This design was run with a modified .lib file in place of the original IHP SG13G2 PDK's. Gate delays, capacitances and power were changed (see the excerpt below), so these are not the results of the original IHP SG13G2. The PDK's .lef, .gds and wire RC files are unchanged.

### src/rtl/result_bcd_display_pkg.sv
// Shared types and constants for the result BCD display: converter states,
// digit count, active-low segment patterns and the double-dabble adjust step.
package result_bcd_display_pkg;

   typedef enum logic {
      ST_IDLE  = 1'b0,
      ST_SHIFT = 1'b1
   } conv_state_e;

   localparam int NUM_DIGITS = 5;

   // Segment order {g,f,e,d,c,b,a}, a segment is lit when its bit is 0.
   localparam logic [6:0] SEG_0     = 7'b1000000;
   localparam logic [6:0] SEG_1     = 7'b1111001;
   localparam logic [6:0] SEG_2     = 7'b0100100;
   localparam logic [6:0] SEG_3     = 7'b0110000;
   localparam logic [6:0] SEG_4     = 7'b0011001;
   localparam logic [6:0] SEG_5     = 7'b0010010;
   localparam logic [6:0] SEG_6     = 7'b0000010;
   localparam logic [6:0] SEG_7     = 7'b1111000;
   localparam logic [6:0] SEG_8     = 7'b0000000;
   localparam logic [6:0] SEG_9     = 7'b0010000;
   localparam logic [6:0] SEG_BLANK = 7'b1111111;
   localparam logic [6:0] SEG_DASH  = 7'b0111111;

   // Add 3 to every nibble that is 5 or more, ahead of the next left shift.
   function automatic logic [19:0] bcd_add3(input logic [19:0] v);
      logic [19:0] r;
      r = v;
      for (int i = 0; i < NUM_DIGITS; i++) begin
         if (v[i*4 +: 4] >= 4'd5) begin
            r[i*4 +: 4] = v[i*4 +: 4] + 4'd3;
         end
      end
      return r;
   endfunction

endpackage

### src/rtl/result_bcd_display_bcd_digit_to_seg.sv
// Decodes one BCD digit to active-low segments; dash overrides blank,
// and blank overrides the digit value.
module bcd_digit_to_seg
   import result_bcd_display_pkg::*;
(
   input  logic [3:0] digit_i,
   input  logic       blank_i,
   input  logic       dash_i,
   output logic [6:0] seg_o
);

   always_comb begin
      seg_o = SEG_BLANK;
      if (dash_i) begin
         seg_o = SEG_DASH;
      end else if (!blank_i) begin
         case (digit_i)
            4'd0:    seg_o = SEG_0;
            4'd1:    seg_o = SEG_1;
            4'd2:    seg_o = SEG_2;
            4'd3:    seg_o = SEG_3;
            4'd4:    seg_o = SEG_4;
            4'd5:    seg_o = SEG_5;
            4'd6:    seg_o = SEG_6;
            4'd7:    seg_o = SEG_7;
            4'd8:    seg_o = SEG_8;
            4'd9:    seg_o = SEG_9;
            default: seg_o = SEG_BLANK;
         endcase
      end
   end

endmodule

### src/rtl/result_bcd_display.sv
// Converts a 16-bit ALU result to five BCD digits with an iterative
// double-dabble and scans them onto a multiplexed 7-segment display.
module result_bcd_display
   import result_bcd_display_pkg::*;
#(
   parameter int SCAN_DIV = 50000
) (
   input  logic        clk,
   input  logic        rst,
   input  logic        in_valid,
   input  logic [15:0] in_data,
   input  logic        in_flag,
   output logic        in_ready,
   output logic [19:0] bcd_out,
   output logic        bcd_valid,
   output logic        flag_latched,
   output logic [6:0]  seg,
   output logic [4:0]  an
);

   localparam logic [15:0] PRESC_MAX  = 16'(SCAN_DIV - 1);
   localparam logic [2:0]  LAST_DIGIT = 3'(NUM_DIGITS - 1);

   conv_state_e state_q, state_d;
   logic [15:0] bin_q;
   logic [19:0] work_q;
   logic [3:0]  cnt_q;
   logic        flag_cap_q;
   logic [19:0] bcd_out_q;
   logic        flag_q;
   logic        valid_q;
   logic [15:0] presc_q;
   logic [2:0]  digit_q;

   logic        transfer;
   logic [19:0] adj;
   logic [35:0] dabble;

   assign transfer = in_valid && in_ready;
   assign adj      = bcd_add3(work_q);
   assign dabble   = {adj[18:0], bin_q, 1'b0};

   always_ff @(posedge clk) begin
      if (rst) begin
         state_q <= ST_IDLE;
      end else begin
         state_q <= state_d;
      end
   end

   always_comb begin
      state_d = state_q;
      case (state_q)
         ST_IDLE:  if (transfer) state_d = ST_SHIFT;
         ST_SHIFT: if (cnt_q == 4'd15) state_d = ST_IDLE;
         default:  state_d = ST_IDLE;
      endcase
   end

   always_comb begin
      in_ready = (state_q == ST_IDLE);
   end

   // Displayed result only changes on the final shift, so an abandoned
   // or in-flight conversion never disturbs bcd_out.
   always_ff @(posedge clk) begin
      if (rst) begin
         bin_q      <= '0;
         work_q     <= '0;
         cnt_q      <= '0;
         flag_cap_q <= 1'b0;
         bcd_out_q  <= '0;
         flag_q     <= 1'b0;
         valid_q    <= 1'b0;
      end else begin
         valid_q <= 1'b0;
         if (transfer) begin
            bin_q      <= in_data;
            flag_cap_q <= in_flag;
            work_q     <= '0;
            cnt_q      <= '0;
         end else if (state_q == ST_SHIFT) begin
            work_q <= dabble[35:16];
            bin_q  <= dabble[15:0];
            cnt_q  <= cnt_q + 4'd1;
            if (cnt_q == 4'd15) begin
               bcd_out_q <= dabble[35:16];
               flag_q    <= flag_cap_q;
               valid_q   <= 1'b1;
            end
         end
      end
   end

   assign bcd_out      = bcd_out_q;
   assign bcd_valid    = valid_q;
   assign flag_latched = flag_q;

   always_ff @(posedge clk) begin
      if (rst) begin
         presc_q <= '0;
         digit_q <= '0;
      end else if (presc_q == PRESC_MAX) begin
         presc_q <= '0;
         digit_q <= (digit_q == LAST_DIGIT) ? 3'd0 : digit_q + 3'd1;
      end else begin
         presc_q <= presc_q + 16'd1;
      end
   end

   assign an = ~(5'b00001 << digit_q);

   logic [3:0] nib [NUM_DIGITS];
   genvar gi;
   generate
      for (gi = 0; gi < NUM_DIGITS; gi++) begin : g_nib
         assign nib[gi] = bcd_out_q[gi*4 +: 4];
      end
   endgenerate

   // blank_vec[i] is set when digit i and every digit above it are zero.
   logic [4:0] blank_vec;
   logic       all_zero;
   always_comb begin
      blank_vec = '0;
      all_zero  = 1'b1;
      for (int i = NUM_DIGITS - 1; i >= 1; i--) begin
         all_zero     = all_zero && (nib[i] == 4'd0);
         blank_vec[i] = all_zero;
      end
   end

   logic [3:0] cur_nib;
   logic       cur_blank;
   always_comb begin
      cur_nib   = nib[0];
      cur_blank = 1'b0;
      case (digit_q)
         3'd1:    begin cur_nib = nib[1]; cur_blank = blank_vec[1]; end
         3'd2:    begin cur_nib = nib[2]; cur_blank = blank_vec[2]; end
         3'd3:    begin cur_nib = nib[3]; cur_blank = blank_vec[3]; end
         3'd4:    begin cur_nib = nib[4]; cur_blank = blank_vec[4]; end
         default: begin cur_nib = nib[0]; cur_blank = 1'b0; end
      endcase
   end

   bcd_digit_to_seg u_seg (
      .digit_i (cur_nib),
      .blank_i (cur_blank),
      .dash_i  (flag_q),
      .seg_o   (seg)
   );

endmodule

### config.mk
export PLATFORM = ihp-sg13g2
export DESIGN_NAME = result_bcd_display
export DESIGN_NICKNAME = d
export VERILOG_FILES = /design/src/rtl/result_bcd_display_pkg.sv /design/src/rtl/result_bcd_display_bcd_digit_to_seg.sv /design/src/rtl/result_bcd_display.sv
export SDC_FILE = /design/constraint.sdc
export NUM_CORES = 1
export LEC_CHECK = 0
export ABC_AREA = 1
export BUFFER_PORTS_ARGS = -buffer_cell sg13g2_buf_2
export CAP_MARGIN = 20
export CORE_MARGIN = 20
export CORE_UTILIZATION = 55
export DETAILED_ROUTE_END_ITERATION = 10
export LIB_FILES = /design/modified/sg13g2_stdcell_typ_1p20V_25C.lib
export PLACE_DENSITY = 0.8
export SLEW_MARGIN = 20
export SYNTH_ARGS = -nofsm -noshare
export SYNTH_HDL_FRONTEND = slang
export SYNTH_SLANG_ARGS = --single-unit
### constraint.sdc
create_clock -name clk -period 0.8 [get_ports clk]
set_input_delay 0.08 -clock clk [delete_from_list [all_inputs] [get_ports clk]]
set_output_delay 0.08 -clock clk [all_outputs]
set_load 0.01 [all_outputs]
### ihp-sg13g2_excerpts/config.mk
# Excerpt of ihp-sg13g2/config.mk
# The design's config.mk overrides what is set with ?=.
export DONT_USE_CELLS += \
sg13g2_lgcp_1 \
sg13g2_sighold \
sg13g2_slgcp_1 \
sg13g2_dfrbp_2
export IO_PLACER_V ?= Metal2
export IO_PLACER_H ?= Metal3
export CORE_MARGIN ?= 17.5
export PLACE_DENSITY ?= 0.65
export MIN_ROUTING_LAYER    ?= Metal2
export MAX_ROUTING_LAYER    ?= Metal5
### ihp-sg13g2_excerpts/tech.lef
# Excerpt of ihp-sg13g2/lef/sg13g2_tech.lef
LAYER Metal1
  TYPE ROUTING ;
  DIRECTION HORIZONTAL ;
  PITCH 0.42 ;
  WIDTH 0.16 ;
END Metal1
LAYER Metal2
  TYPE ROUTING ;
  DIRECTION VERTICAL ;
  PITCH 0.48 ;
  WIDTH 0.20 ;
END Metal2
LAYER Metal3
  TYPE ROUTING ;
  DIRECTION HORIZONTAL ;
  PITCH 0.42 ;
  WIDTH 0.20 ;
END Metal3
LAYER Metal4
  TYPE ROUTING ;
  DIRECTION VERTICAL ;
  PITCH 0.48 ;
  WIDTH 0.20 ;
END Metal4
LAYER Metal5
  TYPE ROUTING ;
  DIRECTION HORIZONTAL ;
  PITCH 0.42 ;
  WIDTH 0.20 ;
END Metal5
# Excerpt of ihp-sg13g2/lef/sg13g2_stdcell.lef
SITE CoreSite
  CLASS CORE ;
  SIZE 0.48 BY 3.78 ;
END CoreSite
### ihp-sg13g2_excerpts/setRC.tcl
# Excerpt of ihp-sg13g2/setRC.tcl
# kohm/um and pF/um, for estimates until the routed wires are extracted.
set_layer_rc -layer Metal2 -resistance 2.53519E-03 -capacitance 1.69121E-04
set_layer_rc -layer Metal3 -resistance 1.54329E-03 -capacitance 1.82832E-04
set_layer_rc -layer Metal4 -resistance 6.31424E-04 -capacitance 1.66454E-04
set_layer_rc -layer Metal5 -resistance 6.84051E-04 -capacitance 8.57431E-05
set_wire_rc -signal -resistance 2.07259E-03 -capacitance 1.73072E-04
set_wire_rc -clock -resistance 2.48603E-03 -capacitance 1.44812E-04
### ihp-sg13g2_excerpts/modified/cells.lib
/* modified .lib (not the original values) */
/* Excerpt of the modified library that the flow read. Cells: for some kinds of gate, the type with
   the most total area after synthesis (run 1). It also covers part of the worst setup path after
   synthesis (run 1). Some of that path's arcs have their delay table, with only the index points
   near the path's slews and loads. Further tables are examples, with their first few index points
   only. Everything else is left out. */
/* /design/modified/sg13g2_stdcell_typ_1p20V_25C.lib (modified) */
library (sg13g2_stdcell_typ_1p20V_25C) {
  delay_model : table_lookup;
  capacitive_load_unit (1,pf);
  leakage_power_unit : "1pW";
  time_unit : "1ns";
  voltage_unit : "1V";
  input_threshold_pct_fall : 50;
  input_threshold_pct_rise : 50;
  nom_voltage : 1.2;
  output_threshold_pct_fall : 50;
  output_threshold_pct_rise : 50;
  slew_lower_threshold_pct_fall : 20;
  slew_lower_threshold_pct_rise : 20;
  slew_upper_threshold_pct_fall : 80;
  slew_upper_threshold_pct_rise : 80;
  power_lut_template (POWER_7x7ds1) {
    variable_1 : input_transition_time;
    variable_2 : total_output_net_capacitance;
  }
  lu_table_template (TIMING_DELAY_7x7ds1) {
    variable_1 : input_net_transition;
    variable_2 : total_output_net_capacitance;
  }
  power_lut_template (passive_POWER_7x1ds1) {
    variable_1 : input_transition_time;
  }
  cell (sg13g2_a21oi_1) {
    area : 9.072;
    cell_leakage_power : 129.359;
    pin (Y) {
      direction : "output";
      function : "!((A1*A2)+B1)";
      max_capacitance : 0.3;
      timing () {
        related_pin : "A1";
        timing_sense : negative_unate;
        timing_type : combinational;
        cell_rise (TIMING_DELAY_7x7ds1) {
          index_1 ("0.0186, 0.0966, 0.174");
          index_2 ("0.001, 0.0234, 0.039");
          values ( \
            "0.0300225, 0.11437, 0.171991", \
            "0.0464946, 0.135144, 0.193036", \
            "0.0555114, 0.152609, 0.211238" \
          );
        }
      }
    }
    pin (A1) {
      direction : "input";
      capacitance : 0.00277281;
    }
    pin (A2) {
      direction : "input";
      capacitance : 0.00280553;
    }
    pin (B1) {
      direction : "input";
      capacitance : 0.00264803;
    }
  }
  cell (sg13g2_and3_1) {
    area : 12.7008;
    cell_leakage_power : 131.996;
    pin (X) {
      direction : "output";
      function : "(A*B*C)";
      max_capacitance : 0.3;
      timing () {
        related_pin : "A";
        timing_sense : positive_unate;
        timing_type : combinational;
        cell_rise (TIMING_DELAY_7x7ds1) {
          index_1 ("0.0186, 0.0966");
          index_2 ("0.001, 0.0234, 0.039");
          values ( \
            "0.0656273, 0.120821, 0.152914", \
            "0.088841, 0.144407, 0.17671" \
          );
        }
      }
    }
    pin (A) {
      direction : "input";
      capacitance : 0.00240893;
    }
    pin (B) {
      direction : "input";
      capacitance : 0.00238869;
    }
    pin (C) {
      direction : "input";
      capacitance : 0.00239636;
    }
  }
  cell (sg13g2_buf_1) {
    area : 7.2576;
    cell_leakage_power : 101.492;
    pin (X) {
      direction : "output";
      function : "A";
      max_capacitance : 0.3;
      timing () {
        related_pin : "A";
        timing_sense : positive_unate;
        timing_type : combinational;
        cell_rise (TIMING_DELAY_7x7ds1) {
          index_1 ("0.0186, 0.0966");
          index_2 ("0.001, 0.0234");
          values ( \
            "0.0248504, 0.0576575", \
            "0.0414872, 0.074614" \
          );
        }
      }
    }
    pin (A) {
      direction : "input";
      capacitance : 0.00255763;
    }
  }
  cell (sg13g2_dfrbpq_1) {
    area : 48.9888;
    cell_leakage_power : 617.724;
    pin (Q) {
      direction : "output";
      function : "IQ";
      max_capacitance : 0.3;
      timing () {
        related_pin : "CLK";
        timing_sense : non_unate;
        timing_type : rising_edge;
        cell_rise (TIMING_DELAY_7x7ds1) {
          index_1 ("0.0186, 0.0966");
          index_2 ("0.001, 0.0234, 0.039");
          values ( \
            "0.0890978, 0.126287, 0.150977", \
            "0.110513, 0.14803, 0.172786" \
          );
        }
      }
    }
    pin (CLK) {
      direction : "input";
      capacitance : 0.00254811;
      internal_power () {
        rise_power (passive_POWER_7x1ds1) {
          index_1 ("0.0186, 0.0966, 0.174");
          values ( \
            "0.0134771, 0.0130058, 0.013038" \
          );
        }
      }
    }
    pin (D) {
      direction : "input";
      capacitance : 0.00130605;
    }
    pin (RESET_B) {
      direction : "input";
      capacitance : 0.00467973;
    }
    ff (IQ,IQN) {
      clear : "RESET_B'";
      clocked_on : "CLK";
      next_state : "D";
    }
  }
  cell (sg13g2_inv_1) {
    area : 5.4432;
    cell_leakage_power : 91.3546;
    pin (Y) {
      direction : "output";
      function : "!(A)";
      max_capacitance : 0.3;
      timing () {
        related_pin : "A";
        timing_sense : negative_unate;
        timing_type : combinational;
        cell_rise (TIMING_DELAY_7x7ds1) {
          index_1 ("0.0186, 0.0966, 0.174");
          index_2 ("0.001, 0.0234");
          values ( \
            "0.013984, 0.0577299", \
            "0.0270867, 0.0866177", \
            "0.0336323, 0.1095" \
          );
        }
      }
      internal_power () {
        related_pin : "A";
        rise_power (POWER_7x7ds1) {
          index_1 ("0.0186, 0.0966, 0.174");
          index_2 ("0.001, 0.0234, 0.039");
          values ( \
            "0.00147282, 0.00189395, 0.00188816", \
            "0.00147238, 0.00165952, 0.00173388", \
            "0.00165036, 0.0016055, 0.00165042" \
          );
        }
      }
    }
    pin (A) {
      direction : "input";
      capacitance : 0.00246601;
    }
  }
  cell (sg13g2_nand2_1) {
    area : 7.2576;
    cell_leakage_power : 155.179;
    pin (Y) {
      direction : "output";
      function : "!(A*B)";
      max_capacitance : 0.3;
      timing () {
        related_pin : "B";
        timing_sense : negative_unate;
        timing_type : combinational;
        cell_fall (TIMING_DELAY_7x7ds1) {
          index_1 ("0.0186, 0.0966");
          index_2 ("0.001, 0.0234, 0.039");
          values ( \
            "0.0182317, 0.066651, 0.0997667", \
            "0.0310411, 0.0858312, 0.119355" \
          );
        }
      }
      internal_power () {
        related_pin : "B";
        rise_power (POWER_7x7ds1) {
          index_1 ("0.0186, 0.0966, 0.174");
          index_2 ("0.001, 0.0234, 0.039");
          values ( \
            "0.00186061, 0.00200133, 0.00197779", \
            "0.0017151, 0.00187149, 0.00187645", \
            "0.00182606, 0.00181267, 0.00184806" \
          );
        }
      }
    }
    pin (A) {
      direction : "input";
      capacitance : 0.0031168;
    }
    pin (B) {
      direction : "input";
      capacitance : 0.00321637;
    }
  }
  cell (sg13g2_nor2_1) {
    area : 7.2576;
    cell_leakage_power : 92.8743;
    pin (Y) {
      direction : "output";
      function : "!(A+B)";
      max_capacitance : 0.3;
      timing () {
        related_pin : "B";
        timing_sense : negative_unate;
        timing_type : combinational;
        cell_fall (TIMING_DELAY_7x7ds1) {
          index_1 ("0.0186, 0.0966, 0.174");
          index_2 ("0.001, 0.0234");
          values ( \
            "0.0160153, 0.0538306", \
            "0.0315334, 0.0874401", \
            "0.0398168, 0.112535" \
          );
        }
      }
    }
    pin (A) {
      direction : "input";
      capacitance : 0.00252376;
    }
    pin (B) {
      direction : "input";
      capacitance : 0.00242282;
    }
  }
  cell (sg13g2_o21ai_1) {
    area : 9.072;
    cell_leakage_power : 220.354;
    pin (Y) {
      direction : "output";
      function : "!((A1+A2)*B1)";
      max_capacitance : 0.3;
      timing () {
        related_pin : "A2";
        timing_sense : negative_unate;
        timing_type : combinational;
        cell_fall (TIMING_DELAY_7x7ds1) {
          index_1 ("0.0186, 0.0966");
          index_2 ("0.001, 0.0234");
          values ( \
            "0.0212341, 0.0721834", \
            "0.0337854, 0.0911201" \
          );
        }
      }
    }
    pin (A1) {
      direction : "input";
      capacitance : 0.00380985;
    }
    pin (A2) {
      direction : "input";
      capacitance : 0.00377488;
    }
    pin (B1) {
      direction : "input";
      capacitance : 0.00362688;
    }
  }
  cell (sg13g2_tiehi) {
    area : 7.2576;
    cell_leakage_power : 83.0345;
    pin (L_HI) {
      direction : "output";
      function : "1";
    }
  }
  cell (sg13g2_xnor2_1) {
    area : 14.5152;
    cell_leakage_power : 185.029;
    pin (Y) {
      direction : "output";
      function : "!(A^B)";
      max_capacitance : 0.3;
      timing () {
        related_pin : "A";
        timing_sense : non_unate;
        timing_type : combinational;
        cell_rise (TIMING_DELAY_7x7ds1) {
          index_1 ("0.0186, 0.0966, 0.174");
          index_2 ("0.001, 0.0234, 0.039");
          values ( \
            "0.028286, 0.0969358, 0.1437", \
            "0.0426077, 0.113663, 0.160617", \
            "0.0515045, 0.128111, 0.17547" \
          );
        }
      }
    }
    pin (A) {
      direction : "input";
      capacitance : 0.00635262;
    }
    pin (B) {
      direction : "input";
      capacitance : 0.00574979;
    }
  }
}
The following results are with the modified .lib, not the original.
After elaboration in Yosys (flattened, before gate mapping)
Memory sizes are Yosys's and may differ from the RTL's. Index checks and enable logic that the tools add are counted.

Output and inout port bits: 35. Memories: 1. Logic and storage cells: 63. Memory bits (read-only): 112. Flip-flop bits (word level): 83. Input port bits: 20.

Eq/ne operators: 6. Add/sub/neg operators: 8. Magnitude comparators: 5. Bitwise logic cells: 3. Muxes and demuxes: 16. Shifts and indexed selects: 1. Reduce and logical (&&, ||, !) cells: 13.

Memories: (name not given) (depth 16, bits a word 7, read ports 1, clocked after memory_dff 0, wr ports 0, line result_bcd_display_bcd_digit_to_seg.sv:17) `case (digit_i)`.

Operators by type and width (count): $mux W16 (2); $ge A4 B3 Y1 const B (5); $add A16 B1 Y16 const B (1); $add A4 B2 Y4 const B (4); $eq A16 B16 Y1 const B (1); $logic_not A4 Y1 (4); $mux W4 (4); $pmux W4 S4 (1); $mux W7 (2); $eq A3 B2 Y1 const B (2); $mux W3 (2); $not A5 Y5 (1); $shl A1 B3 Y5 const A (1); $add A4 B1 Y4 const B (1); $eq A4 B4 Y1 const B (1); $logic_and A1 B1 Y1 (4); $pmux W1 S4 (1); $reduce_or A2 Y1 (2); $add A3 B1 Y3 const B (1); $add A3 B2 Y3 const B (1); $eq A3 B1 Y1 const B (1); $eq A3 B3 Y1 const B (1); $mux W1 (3); $reduce_and A3 Y1 (1); other kinds (4) (5).

Depth between registers and ports, before layout
Gate-level depths: netlist (run 1).

Depth in word-level cells: 7. Gate-level depth with buffers: 13. Depth with buffers taken out: 12.

Cells and area by module
A second synthesis (run 1) with hierarchy kept.

Cells, all modules: 572. Area, all modules: 7923.3 µm².

By module, submodules not included: result_bcd_display (cells an instance 542, area each 7676.5 µm², sequential area each 4066.1 µm², times used 1); bcd_digit_to_seg (cells an instance 30, area each 246.8 µm², sequential area each 0.0 µm², times used 1).

Least setup slack after synthesis (run 1)
OpenSTA, ideal clock, no wires.

Path kind: flip-flop to output port. Start point: register digit_q[1]. End point: output seg[3]. Data arrival time: 0.599 ns. Stages on the path, launching flop included: 10. Data required time: 0.720 ns. Setup slack: 0.121 ns. Path buffers: 0. Cell sequence: dfrbpq_1 nor2_1 nand2_1 o21ai_1 nor3_1 nand2_1 inv_1 nand2_1 a21oi_1 nand3_1.

Word-level cells in the longest chain between the ends: 5. Elaborated cells between the ends (all ways): 9. Those cells by class: eq/ne: 4; mux: 4; memory: 1.

Ends and longest elaborated chain: start: declaration (line result_bcd_display.sv:33) `logic [2:0] digit_q;`; start signal: assignment (line result_bcd_display.sv:105) `digit_q <= (digit_q == LAST_DIGIT) ? 3'd0 : digit_q + 3'd1;`; $eq A3 B3 Y1 (tied with other cells) (line result_bcd_display.sv:138) `case (digit_q)`; $pmux W4 S4 (line result_bcd_display.sv:138); $mem_v2 Z16 W7; $mux W7 (*) (line result_bcd_display_bcd_digit_to_seg.sv:16) `end else if (!blank_i) begin`; $mux W7 (*) (line result_bcd_display_bcd_digit_to_seg.sv:14) `if (dash_i) begin`; end: declaration (line result_bcd_display.sv:17) `output logic [6:0] seg,`.

Mark *: on every way between the ends. The rest lies on a longest branch, timed or not.

Final worst setup path (run 1)
Start point: register digit_q[0]. End point: output seg[2].

The elaborated chain is that of the path after synthesis.

The excerpt's cells in the synthesized netlist (run 1)
Cells by type: dfrbpq_1 (count 83, area of all instances 4066.1 µm²); nand2_1 (count 128, area of all instances 929.0 µm²); inv_1 (count 124, area of all instances 675.0 µm²); o21ai_1 (count 69, area of all instances 626.0 µm²); a21oi_1 (count 32, area of all instances 290.3 µm²); nor2_1 (count 31, area of all instances 225.0 µm²); xnor2_1 (count 10, area of all instances 145.2 µm²); buf_1 (count 13, area of all instances 94.3 µm²); and3_1 (count 1, area of all instances 12.7 µm²); tiehi (count 1, area of all instances 7.3 µm²); types not in the excerpt (17) (count 89, area of all instances 905.2 µm²); all cells (count 581, area of all instances 7975.9 µm²).

Worst setup path after synthesis (run 1), arc by arc
OpenSTA, ideal clock, no wires.

Path kind: flip-flop to output port. Launch clock arrival: 0.0000 ns.

Arcs: dfrbpq_1 (pins CLK->Q, edges rise->rise, input slew 0.0000 ns, fanout 5, load 0.0142 pF, arc delay 0.1058 ns); nor2_1 (pins B->Y, edges rise->fall, input slew 0.0386 ns, fanout 4, load 0.0144 pF, arc delay 0.0454 ns); nand2_1 (pins A->Y, edges fall->rise, input slew 0.0412 ns, fanout 7, load 0.0327 pF, arc delay 0.0651 ns); o21ai_1 (pins A2->Y, edges rise->fall, input slew 0.0752 ns, fanout 1, load 0.0023 pF, arc delay 0.0337 ns); nor3_1 (pins C->Y, edges fall->rise, input slew 0.0191 ns, fanout 1, load 0.0032 pF, arc delay 0.0544 ns); nand2_1 (pins A->Y, edges rise->fall, input slew 0.0579 ns, fanout 4, load 0.0112 pF, arc delay 0.0462 ns); inv_1 (pins A->Y, edges fall->rise, input slew 0.0415 ns, fanout 3, load 0.0106 pF, arc delay 0.0387 ns); nand2_1 (pins B->Y, edges rise->fall, input slew 0.0371 ns, fanout 3, load 0.0116 pF, arc delay 0.0449 ns); a21oi_1 (pins A1->Y, edges fall->rise, input slew 0.0403 ns, fanout 5, load 0.0171 pF, arc delay 0.0961 ns); nand3_1 (pins A->Y, edges rise->fall, input slew 0.1070 ns, fanout 1, load 0.0100 pF, arc delay 0.0686 ns).

Data arrival time: 0.5988 ns. Data required time: 0.7200 ns. Setup slack: 0.1212 ns.

The following results are with the modified .lib, not the original.
==> results of run 1 <==
[cell type report]
type / count / area share [%]
Sequential cell: 83 / 40.8
Multi-Input combinational cell: 354 / 31.4
Inverter: 125 / 7.06
Clock buffer: 30 / 4.87
Timing Repair Buffer: 116 / 9.84
Tie cell: 83 / 6.03
[kinds of logic after synthesis]
group / count (synthesis)
xor+xnor: 11
flops: 83
simple gates: 229
buf+inv: 143
other cells: 1
compound gates: 114
[power breakdown]
group          internal, mW  switching, mW
Combinational         0.170          0.313
Sequential             7.06         0.0458
Clock                  1.81           1.09
[cells in the final DEF, fill, tap and decap left out]
cell and count:
a21o_1 6, a21oi_1 31, a21oi_2 1, a221oi_1 2, a22oi_1 5, and2_1 1
and3_1 1, buf_1 62, buf_2 64, buf_4 2, buf_8 16, dfrbpq_1 79
dfrbpq_2 4, dlygate4sd3_1 2, inv_1 115, inv_2 8, inv_4 2, nand2_1 123
nand2_2 5, nand2b_1 9, nand2b_2 1, nand3_1 27, nand3b_1 3, nand4_1 8
nor2_1 27, nor2_2 5, nor2b_1 4, nor2b_2 4, nor3_1 5, nor3_2 3
nor4_1 3, o21ai_1 69, tiehi 83, xnor2_1 10, xor2_1 1
[state kept, by name (all words and copies together), names as in the netlist]
register / cells
state_q: 1
presc_q: 16
cnt_q: 4
digit_q: 3
work_q: 20
flag_cap_q: 1
bcd_valid: 1
bcd_out: 20
flag_latched: 1
bin_q: 16
[timing repair]
item,CTS,global route
endpoints found under the hold margin,1,0
hold buffers,2,0
gates cloned,0,0
pin swaps,9,14
endpoints found under the setup margin,7,25
resized for setup,17,14
setup buffers,12,15
[layer usage]
metal   GRT usage (%)  vias to the layer above  routed length [µm]
Metal4          0.316                        2                 999
Metal5              0                        -                   0
Metal3           12.1                      171                6400
Metal2           21.2                     1793                8020
Metal1              -                     2211                   -
[tightest hold or removal path, cell delays in order]
cell and delay [ns]:
buf_2 0.03, inv_1 0.02, a21oi_1 0.03
[worst paths after layout]
path	from	endpoint	slack [ns]	cells after the start
max	digit_q[0]	seg[2]	-0.05	11
min	in_flag	flag_cap_q	0.02	3
max reg2reg	presc_q[1]	presc_q[14]	0.05	8
min reg2reg	flag_cap_q	flag_latched	0.16	2
[metrics by stage]
stage	std cells	setup TNS, ns	total power, mW	setup slack [ns]
2_1_floorplan	663	0	7.46	0.121
3_3_place_gp	733	0	7.58	0.0793
4_1_cts	777	-0.126	10.5	-0.0236
6_report	791	-0.318	10.5	-0.0496
3_5_place_dp	733	0	7.60	0.00921
5_1_grt	791	-0.741	10.8	-0.114
==> results.json, run 1 <==
{
  "h-tree-depth": 4,
  "ys_seq_area_share_pct": 51.0,
  "synth_compound_area_share_pct": 13.5,
  "antenna_found_initial": 0,
  "yosys.area.top_type": "dfrbpq_1",
  "synth_top_cell_area_share_pct": 51.0,
  "final_util_pct": 71.1,
  "dp_hpwl_um": 11500,
  "numCtsBuffers": 17,
  "fin_skew_ns": 0.00603,
  "gp_congestion": 0.526,
  "regArea_um2": 4070,
  "synth-simple-area-share_pct": 23.1,
  "yosys.cell_count.top_type": "nand2_1",
  "dr_total_vias": 4177,
  "synth_xor_area_share_pct": 2.00,
  "core.rowCount": 31,
  "firstDrtPassIters": 4,
  "first_global_vias": 4058,
  "synth.ff_latch_count": 83,
  "power_leakage_nw": 421,
  "hp-class": "input port to flip-flop",
  "slowest_delay_ns": 0.12,
  "cts_buffer_depth": 2,
  "tapCellCount": 0,
  "ir_drop_mv": 35.4,
  "clock_latency_ns": 0.16,
  "powerDensity_nw_per_um2": 1050,
  "core_area_um2": 14100,
  "cts_tree": "built",
  "final_area_um2": 9990,
  "grt_usage_pct": 8.12,
  "crit_family": "buffers and inverters",
  "crit_slowest_cell": "dfrbpq_2",
  "rsz0062_at_grt": "yes",
  "synthToLayoutAreaGrowth_pct": 25.3,
  "final_nets": 800,
  "antenna_cells": 0,
  "yosys.cell_types.count": 27,
  "fin_ws_ns": -0.0496,
  "synthTopCellsByCount": "nand2_1 (128), inv_1 (124), dfrbpq_1 (83)",
  "pin_count": 55,
  "avgSynthCellArea_um2": 13.7,
  "drive_above_1_share_pct": 14.5,
  "setup_violations": 7,
  "crit_arrival_ns": 0.77,
  "drv_fanout": 1,
  "slew-limit-headroom_pct": 95.2,
  "drt_wl_total_um": 15400,
  "violations": "fanout limit, setup timing",
  "initial_utilization_pct": 56.7,
  "die_x_um": 160,
  "clock-sinks": 83,
  "drt_iter0_markers": 272,
  "worst_pin_slew_ns": 0.120,
  "path_cells": "nor2_2, buf_2, xnor2_1, nand2_1, nand2_1, inv_1, nand2_2, a21oi_2, buf_2, o21ai_1, buf_2",
  "path_class": "flip-flop to output pin",
  "antenna_left": 0,
  "yosys_warnings": 1,
  "syn_inst": 581,
  "grt_start_max_net_pins": 17,
  "fillers": 673,
  "avgViaCountPerCell": 5.28,
  "cp_max_fo": 4,
  "cts_root_buffer": "buf_4",
  "synthFlopType": "dfrbpq_1",
  "max_cap_violations": 0,
  "critical_path_required_ns": 0.72,
  "final-hold-violation-count": 0,
  "timing.final.crit_period_ns": 0.850,
  "slew_violations": 0,
  "timing.final.crit_share_pct": 106,
  "synth_comb_area_leader": "simple AND/OR/NAND/NOR gates",
  "fmax_ghz": 1.18,
  "drc_errors": 0,
  "outcome": "complete, but fails checks",
  "synthMuxAreaShare_pct": 0,
  "dieArea_um2": 25700,
  "path_clk_slew_ns": 0.01,
  "cp_common_cell": "buf_2",
  "grt_pass1_wl_um": 24600,
  "multi_input_area_um2": 3140,
  "grt-ovfl-total": 0,
  "hold_ws_ns": 0.0162,
  "wl_per_cell_um": 19.5,
  "io_buffer_count": 54,
  "startpoint_type": "flip-flop",
  "synth_area_leaders": "dfrbpq_1 (51%), nand2_1 (12%), inv_1 (8.5%)",
  "synth.cell_area_um2": 7980,
  "endpoint_kind": "output pin",
  "dieHeight_um": 160,
  "critical_path_buf_inv_count": 4,
  "dpl_cell_area_um2": 9170
}
Note: power is estimated with default switching activity, not from simulation.
==> run 2, diff against run 1 <==
--- a/config.mk
+++ b/config.mk
@@ -8,11 +8,13 @@
 export ABC_AREA = 1
 export BUFFER_PORTS_ARGS = -buffer_cell sg13g2_buf_2
 export CAP_MARGIN = 20
+export CELL_PAD_IN_SITES_DETAIL_PLACEMENT = 1
+export CELL_PAD_IN_SITES_GLOBAL_PLACEMENT = 1
 export CORE_MARGIN = 20
-export CORE_UTILIZATION = 55
+export CORE_UTILIZATION = 45
 export DETAILED_ROUTE_END_ITERATION = 10
 export LIB_FILES = /design/modified/sg13g2_stdcell_typ_1p20V_25C.lib
-export PLACE_DENSITY = 0.8
+export PLACE_DENSITY = 0.83
 export SLEW_MARGIN = 20
 export SYNTH_ARGS = -nofsm -noshare
 export SYNTH_HDL_FRONTEND = slang
The following results are with the modified .lib, not the original.
==> run 2 against run 1 <==
Effect of this change:
- sequential share of layout area up 0.063 points
- fmax decreased by 5.2%
- global-route usage down 0.29 points
- total power is 0.54% higher
- sequential power barely moved
- core utilization down 13 points
- critical endpoint is now seg[6]
- first-iteration DRC count decreased by 33%
- critical path type unchanged
- count of clock-buffer cells in the layout unchanged
- the flow still finishes with violations (fanout limit, setup timing)
==> results.json, run 2 (synthesis results as in run 1) <==
{
  "avgViaCountPerCell": 5.32,
  "violations": "fanout limit, setup timing",
  "slew-limit-headroom_pct": 95.0,
  "min_path_cells": 3,
  "antenna_found_initial": 0,
  "drt_wl_total_um": 17500,
  "dp_cells": 734,
  "cts_root_buffer": "buf_4",
  "fmax_ghz": 1.12,
  "grt_usage_pct": 7.83,
  "cp_max_fo": 4,
  "hp-start": "in_flag",
  "ir_drop_mv": 14.4,
  "timing.final.crit_share_pct": 112,
  "synthToLayoutAreaGrowth_pct": 25.0,
  "drt_iter0_markers": 182,
  "final_util_pct": 58.4,
  "core.rowCount": 34,
  "rr_worst_depth": 10,
  "outcome": "complete, but fails checks",
  "dp_hpwl_um": 13100,
  "slew_violations": 0,
  "cp-startpoint": "digit_q[0]",
  "crit_arrival_ns": 0.82,
  "endpoint_kind": "output pin",
  "antenna_cells": 0,
  "path_class": "flip-flop to output pin",
  "fin_skew_ns": 0.00230,
  "clock_power_share_pct": 28.0,
  "setup_violations": 7,
  "cts_buffer_depth": 2,
  "reg2reg_slack_ns": 0.06,
  "startpoint_type": "flip-flop",
  "gp_congestion": 0.557,
  "drc_errors": 0,
  "tapCellCount": 0,
  "clock_latency_ns": 0.16,
  "grt-ovfl-total": 0,
  "drv_fanout": 1,
  "p_sw_mw": 1.51,
  "dr_total_vias": 4211,
  "power_switching_share_pct": 14.3,
  "cts_tree": "built",
  "rsz0062_at_grt": "yes",
  "initial_utilization_pct": 46.7,
  "die_x_um": 173,
  "pin_count": 55,
  "p_comb_share_pct": 4.6,
  "wl_per_cell_um": 22.1,
  "cp_common_cell": "buf_2",
  "place_ws_ns": 0.0237,
  "r2r-start": "presc_q[0]",
  "antenna_left": 0,
  "timing.final.crit_period_ns": 0.896,
  "core_area_um2": 17100,
  "io_buffer_count": 54,
  "power_leakage_nw": 547,
  "crit_slowest_cell": "dfrbpq_2",
  "worstReg2RegEnd": "presc_q[10]",
  "max_cap_violations": 0,
  "dpl_cell_area_um2": 9180,
  "slowest_delay_ns": 0.12,
  "first_global_vias": 4405,
  "mostFrequentLayoutCell": "nand2_1",
  "hp-class": "input port to flip-flop",
  "finalNonFillerCells": 792,
  "final_area_um2": 9970,
  "h-tree-depth": 4,
  "p_seq_share_pct": 67.4,
  "numCtsBuffers": 17,
  "final-hold-violation-count": 0,
  "fin_ws_ns": -0.0964,
  "powerDensity_nw_per_um2": 1060,
  "grt_start_max_net_pins": 17,
  "p_int_mw": 9.04,
  "worst_pin_slew_ns": 0.125,
  "final_cell_mix": "nand2_1 (121), inv_1 (116), tiehi (83)",
  "hold_ws_ns": 0.0137,
  "path_cells": "inv_4, nor3_2, buf_2, nand2_2, o21ai_1, a21oi_2, nand3b_1, buf_1, nand4_1, a21oi_1, buf_2",
  "critical_path_required_ns": 0.72,
  "dieArea_um2": 30000,
  "clock-sinks": 83,
  "dieHeight_um": 173,
  "holdPathEnd": "flag_cap_q",
  "firstDrtPassIters": 4,
  "final_nets": 801,
  "path_clk_slew_ns": 0.02,
  "drive_above_1_share_pct": 13.6,
  "grt_pass1_wl_um": 27400
}
[run 2: cell types whose count changed in the layout (fill, tap and decap cells not counted), sizes merged]
cell         delta
buf             +2
dlygate4sd3     -1
[run 2: how the worst max path moves through the flow]
stage | end | slack [ns] | cells past startpoint
after floorplan | seg[3] | 0.12 | 9
after global placement | seg[3] | 0.07 | 10
after detailed placement | presc_q[10] | 0.02 | 10
after CTS | seg[6] | -0.03 | 9
after global routing | seg[6] | -0.16 | 11
final | seg[6] | -0.1 | 11
[run 2: cell type report]
class	instances	area, µm²
inverters	125	700
multi-input cells	354	3150
flip-flops and latches	83	4070
clock buffers	30	486
tie cells	83	602
fillers	1259	7120
repair buffers	117	965
[run 2: worst max-delay path: cells and delay by family (launching register included)]
family          cells  cell delay [ns]
flops               1             0.12
buf+inv             4             0.17
simple gates        4             0.24
compound gates      3             0.12
[run 2: power by group through the flow]
stage / Clock (mW) / Sequential (mW) / Combinational [mW]
2_1_floorplan: 0 / 7.12 / 0.334
3_3_place_gp: 0 / 7.13 / 0.458
5_1_grt: 3.16 / 7.11 / 0.563
3_5_place_dp: 0 / 7.14 / 0.479
4_1_cts: 3.01 / 7.11 / 0.489
6_report: 2.95 / 7.11 / 0.490
[run 2: timing repair]
item | in CTS | in global routing
endpoints found under the hold margin | 1 | 0
pin swaps | 13 | 9
endpoints found under the setup margin | 7 | 10
gates resized for setup | 24 | 5
setup buffers | 19 | 8
hold buffers | 1 | 0
[run 2: metal layers]
layer	share of wire (%)	GRT usage, %	vias up	wire (µm)
Metal2	55	20.6	1903	9600
Metal4	3.9	0.0449	0	691
Metal1	-	-	2213	-
Metal3	41	11.7	95	7230
Metal5	0	0	-	0
[run 2: per-stage QoR]
step           total power [mW]  TNS (ns)
2_1_floorplan              7.46         0
3_3_place_gp               7.59         0
3_5_place_dp               7.62         0
4_1_cts                    10.6    -0.153
5_1_grt                    10.8    -0.998
6_report                   10.5    -0.562
==> run 3, diff against run 2 <==
--- a/config.mk
+++ b/config.mk
@@ -11,10 +11,10 @@
 export CELL_PAD_IN_SITES_DETAIL_PLACEMENT = 1
 export CELL_PAD_IN_SITES_GLOBAL_PLACEMENT = 1
 export CORE_MARGIN = 20
-export CORE_UTILIZATION = 45
+export CORE_UTILIZATION = 35
 export DETAILED_ROUTE_END_ITERATION = 10
 export LIB_FILES = /design/modified/sg13g2_stdcell_typ_1p20V_25C.lib
-export PLACE_DENSITY = 0.83
+export PLACE_DENSITY = 0.68
 export SLEW_MARGIN = 20
 export SYNTH_ARGS = -nofsm -noshare
 export SYNTH_HDL_FRONTEND = slang
The following results are with the modified .lib, not the original.
==> run 3 against run 2 <==
Effect of this change:
- the run still ends with fanout limit, setup timing unresolved
- sequential power about the same
- highest routed layer unchanged
- global-route usage down 1.2 points
- clock power up 64%
- fmax up 5.3%
- cell count down 1.1%
- worst setup slack better by 0.045 ns
- register-to-register slack better by 0.02 ns
==> results.json, run 3 (synthesis results as in run 1) <==
{
  "dieArea_um2": 36500,
  "grt_usage_pct": 6.61,
  "crit_arrival_ns": 0.77,
  "final.setup.tns_ns": -0.259,
  "critical_path_buf_inv_count": 3,
  "dieHeight_um": 191,
  "die_x_um": 191,
  "cts_root_buffer": "buf_8",
  "tapCellCount": 0,
  "numCtsBuffers": 17,
  "cts_buffer_depth": 2,
  "endpoint_kind": "output pin",
  "final_cell_mix": "nand2_1 (122), inv_1 (118), tiehi (83)",
  "worst_pin_slew_ns": 0.126,
  "wl_metal3_um": 7050,
  "path_clk_slew_ns": 0.01,
  "clock_latency_ns": 0.15,
  "crit_family": "compound AO/OA/AOI/OAI gates",
  "wl_metal2_um": 9660,
  "total_power_mw": 12.4,
  "startpoint_type": "flip-flop",
  "dr_total_vias": 4004,
  "drive_above_1_share_pct": 13.8,
  "drc_errors": 0,
  "fin_ws_ns": -0.0514,
  "drt_wl_total_um": 17000,
  "final-hold-violation-count": 0,
  "final_util_pct": 46.2,
  "timing.final.crit_period_ns": 0.851,
  "path_cells": "nor2_2, nand2_2, buf_4, o21ai_1, a221oi_1, nand2_1, buf_2, a21oi_2, nand3_1, buf_2",
  "outcome": "complete, but fails checks",
  "cp_common_cell": "buf_2",
  "dp_hpwl_um": 13300,
  "core_area_um2": 22200,
  "finalNonFillerCells": 783,
  "regArea_um2": 4070,
  "fillers": 1620,
  "slowest_delay_ns": 0.12,
  "io_buffer_count": 54,
  "fmax_ghz": 1.17,
  "slew-limit-headroom_pct": 95.0,
  "avgViaCountPerCell": 5.11,
  "violations": "fanout limit, setup timing",
  "wl_per_cell_um": 21.8,
  "drt_iter0_markers": 165,
  "antenna_left": 0,
  "power_leakage_nw": 1010,
  "cts_tree": "built",
  "ir_drop_mv": 15.1,
  "timing.final.crit_share_pct": 106,
  "synthToLayoutAreaGrowth_pct": 28.8,
  "first_global_vias": 4246,
  "antenna_cells": 0,
  "firstDrtPassIters": 4,
  "gp_congestion": 0.505,
  "rsz0062_at_grt": "yes",
  "drv_fanout": 1,
  "clock-sinks": 83,
  "crit_slowest_cell": "dfrbpq_2",
  "final_nets": 792,
  "dp_cells": 732,
  "wl_metal4_um": 332,
  "fin_skew_ns": 0.00988,
  "grt_pass1_wl_um": 27300,
  "setup_violations": 7,
  "grt_start_max_net_pins": 17,
  "path_class": "flip-flop to output pin",
  "max_cap_violations": 0,
  "h-tree-depth": 4,
  "core.rowCount": 39,
  "initial_utilization_pct": 35.9,
  "powerDensity_nw_per_um2": 1210,
  "pin_count": 55,
  "antenna_found_initial": 0,
  "slew_violations": 0,
  "cp_max_fo": 5,
  "critical_path_required_ns": 0.72,
  "hp-class": "input port to flip-flop",
  "multi_input_area_um2": 3130,
  "mostFrequentLayoutCell": "nand2_1",
  "grt-ovfl-total": 0
}
run 3: cell types whose count changed in the layout (fill, tap and decap cells not counted), moves of 2 or more:
cell,before,now
buf_16,0,16
buf_8,16,1
buf_1,70,56
buf_2,59,62
inv_1,116,118
inv_2,8,6
run 3: metrics by stage:
step / cell area (µm²) / hold slack (ns) / setup slack [ns]
after global routing: 10300 / 0.00423 / -0.106
after CTS: 10200 / 0.0130 / -0.0419
after detailed placement: 9170 / 0.164 / 0.00216
after global placement: 9170 / 0.159 / 0.0337
after floorplan: 8570 / 0.110 / 0.121
final: 10300 / 0.0230 / -0.0514
run 3: layer usage:
layer / global-route usage, % / up-vias / part of all wire (%)
Metal3: 10.0 / 55 / 41
Metal4: 0.185 / 0 / 1.9
Metal2: 17.1 / 1752 / 57
Metal1: - / 2197 / -
Metal5: 0 / - / 0
run 3: worst reg2reg max path, stage by stage, from the launching register on:
cell	delay, ns
dfrbpq_1	0.10
nand2_1	0.04
nor2_1	0.06
inv_1	0.04
nor2_1	0.06
inv_1	0.03
nor2_1	0.04
inv_1	0.05
nor2_1	0.04
buf_2	0.05
buf_1	0.07
nand2_1	0.04
o21ai_1	0.02
run 3: path summary, 6_finish.rpt:
check | start | end | slack, ns | cells after the start
max reg2reg | cnt_q[0] | bcd_out[8] | 0.08 | 12
min reg2reg | cnt_q[3] | cnt_q[3] | 0.16 | 2
min | in_data[0] | bin_q[0] | 0.02 | 3
max | digit_q[0] | seg[3] | -0.05 | 10
run 3: report_power, final:
group          switching, mW  internal, mW
Clock                   1.43          3.40
Sequential            0.0456          7.07
Combinational          0.325         0.169
Total                   1.80          10.6
run 3: cell type report:
class / count / share of cell area (%)
Clock buffer: 30 / 8.22
Timing Repair Buffer: 108 / 8.98
Inverter: 125 / 6.78
Multi-Input combinational cell: 354 / 30.5
Sequential cell: 83 / 39.6
Tie cell: 83 / 5.87
run 3: what timing repair did:
action / 4_1_cts / 5_1_grt
endpoints found under the setup margin: 7 / 15
resized for setup: 21 / 7
pin swaps: 12 / 10
gates cloned: 0 / 0
hold buffers: 0 / 2
endpoints found under the hold margin: 0 / 2
setup buffers: 14 / 5
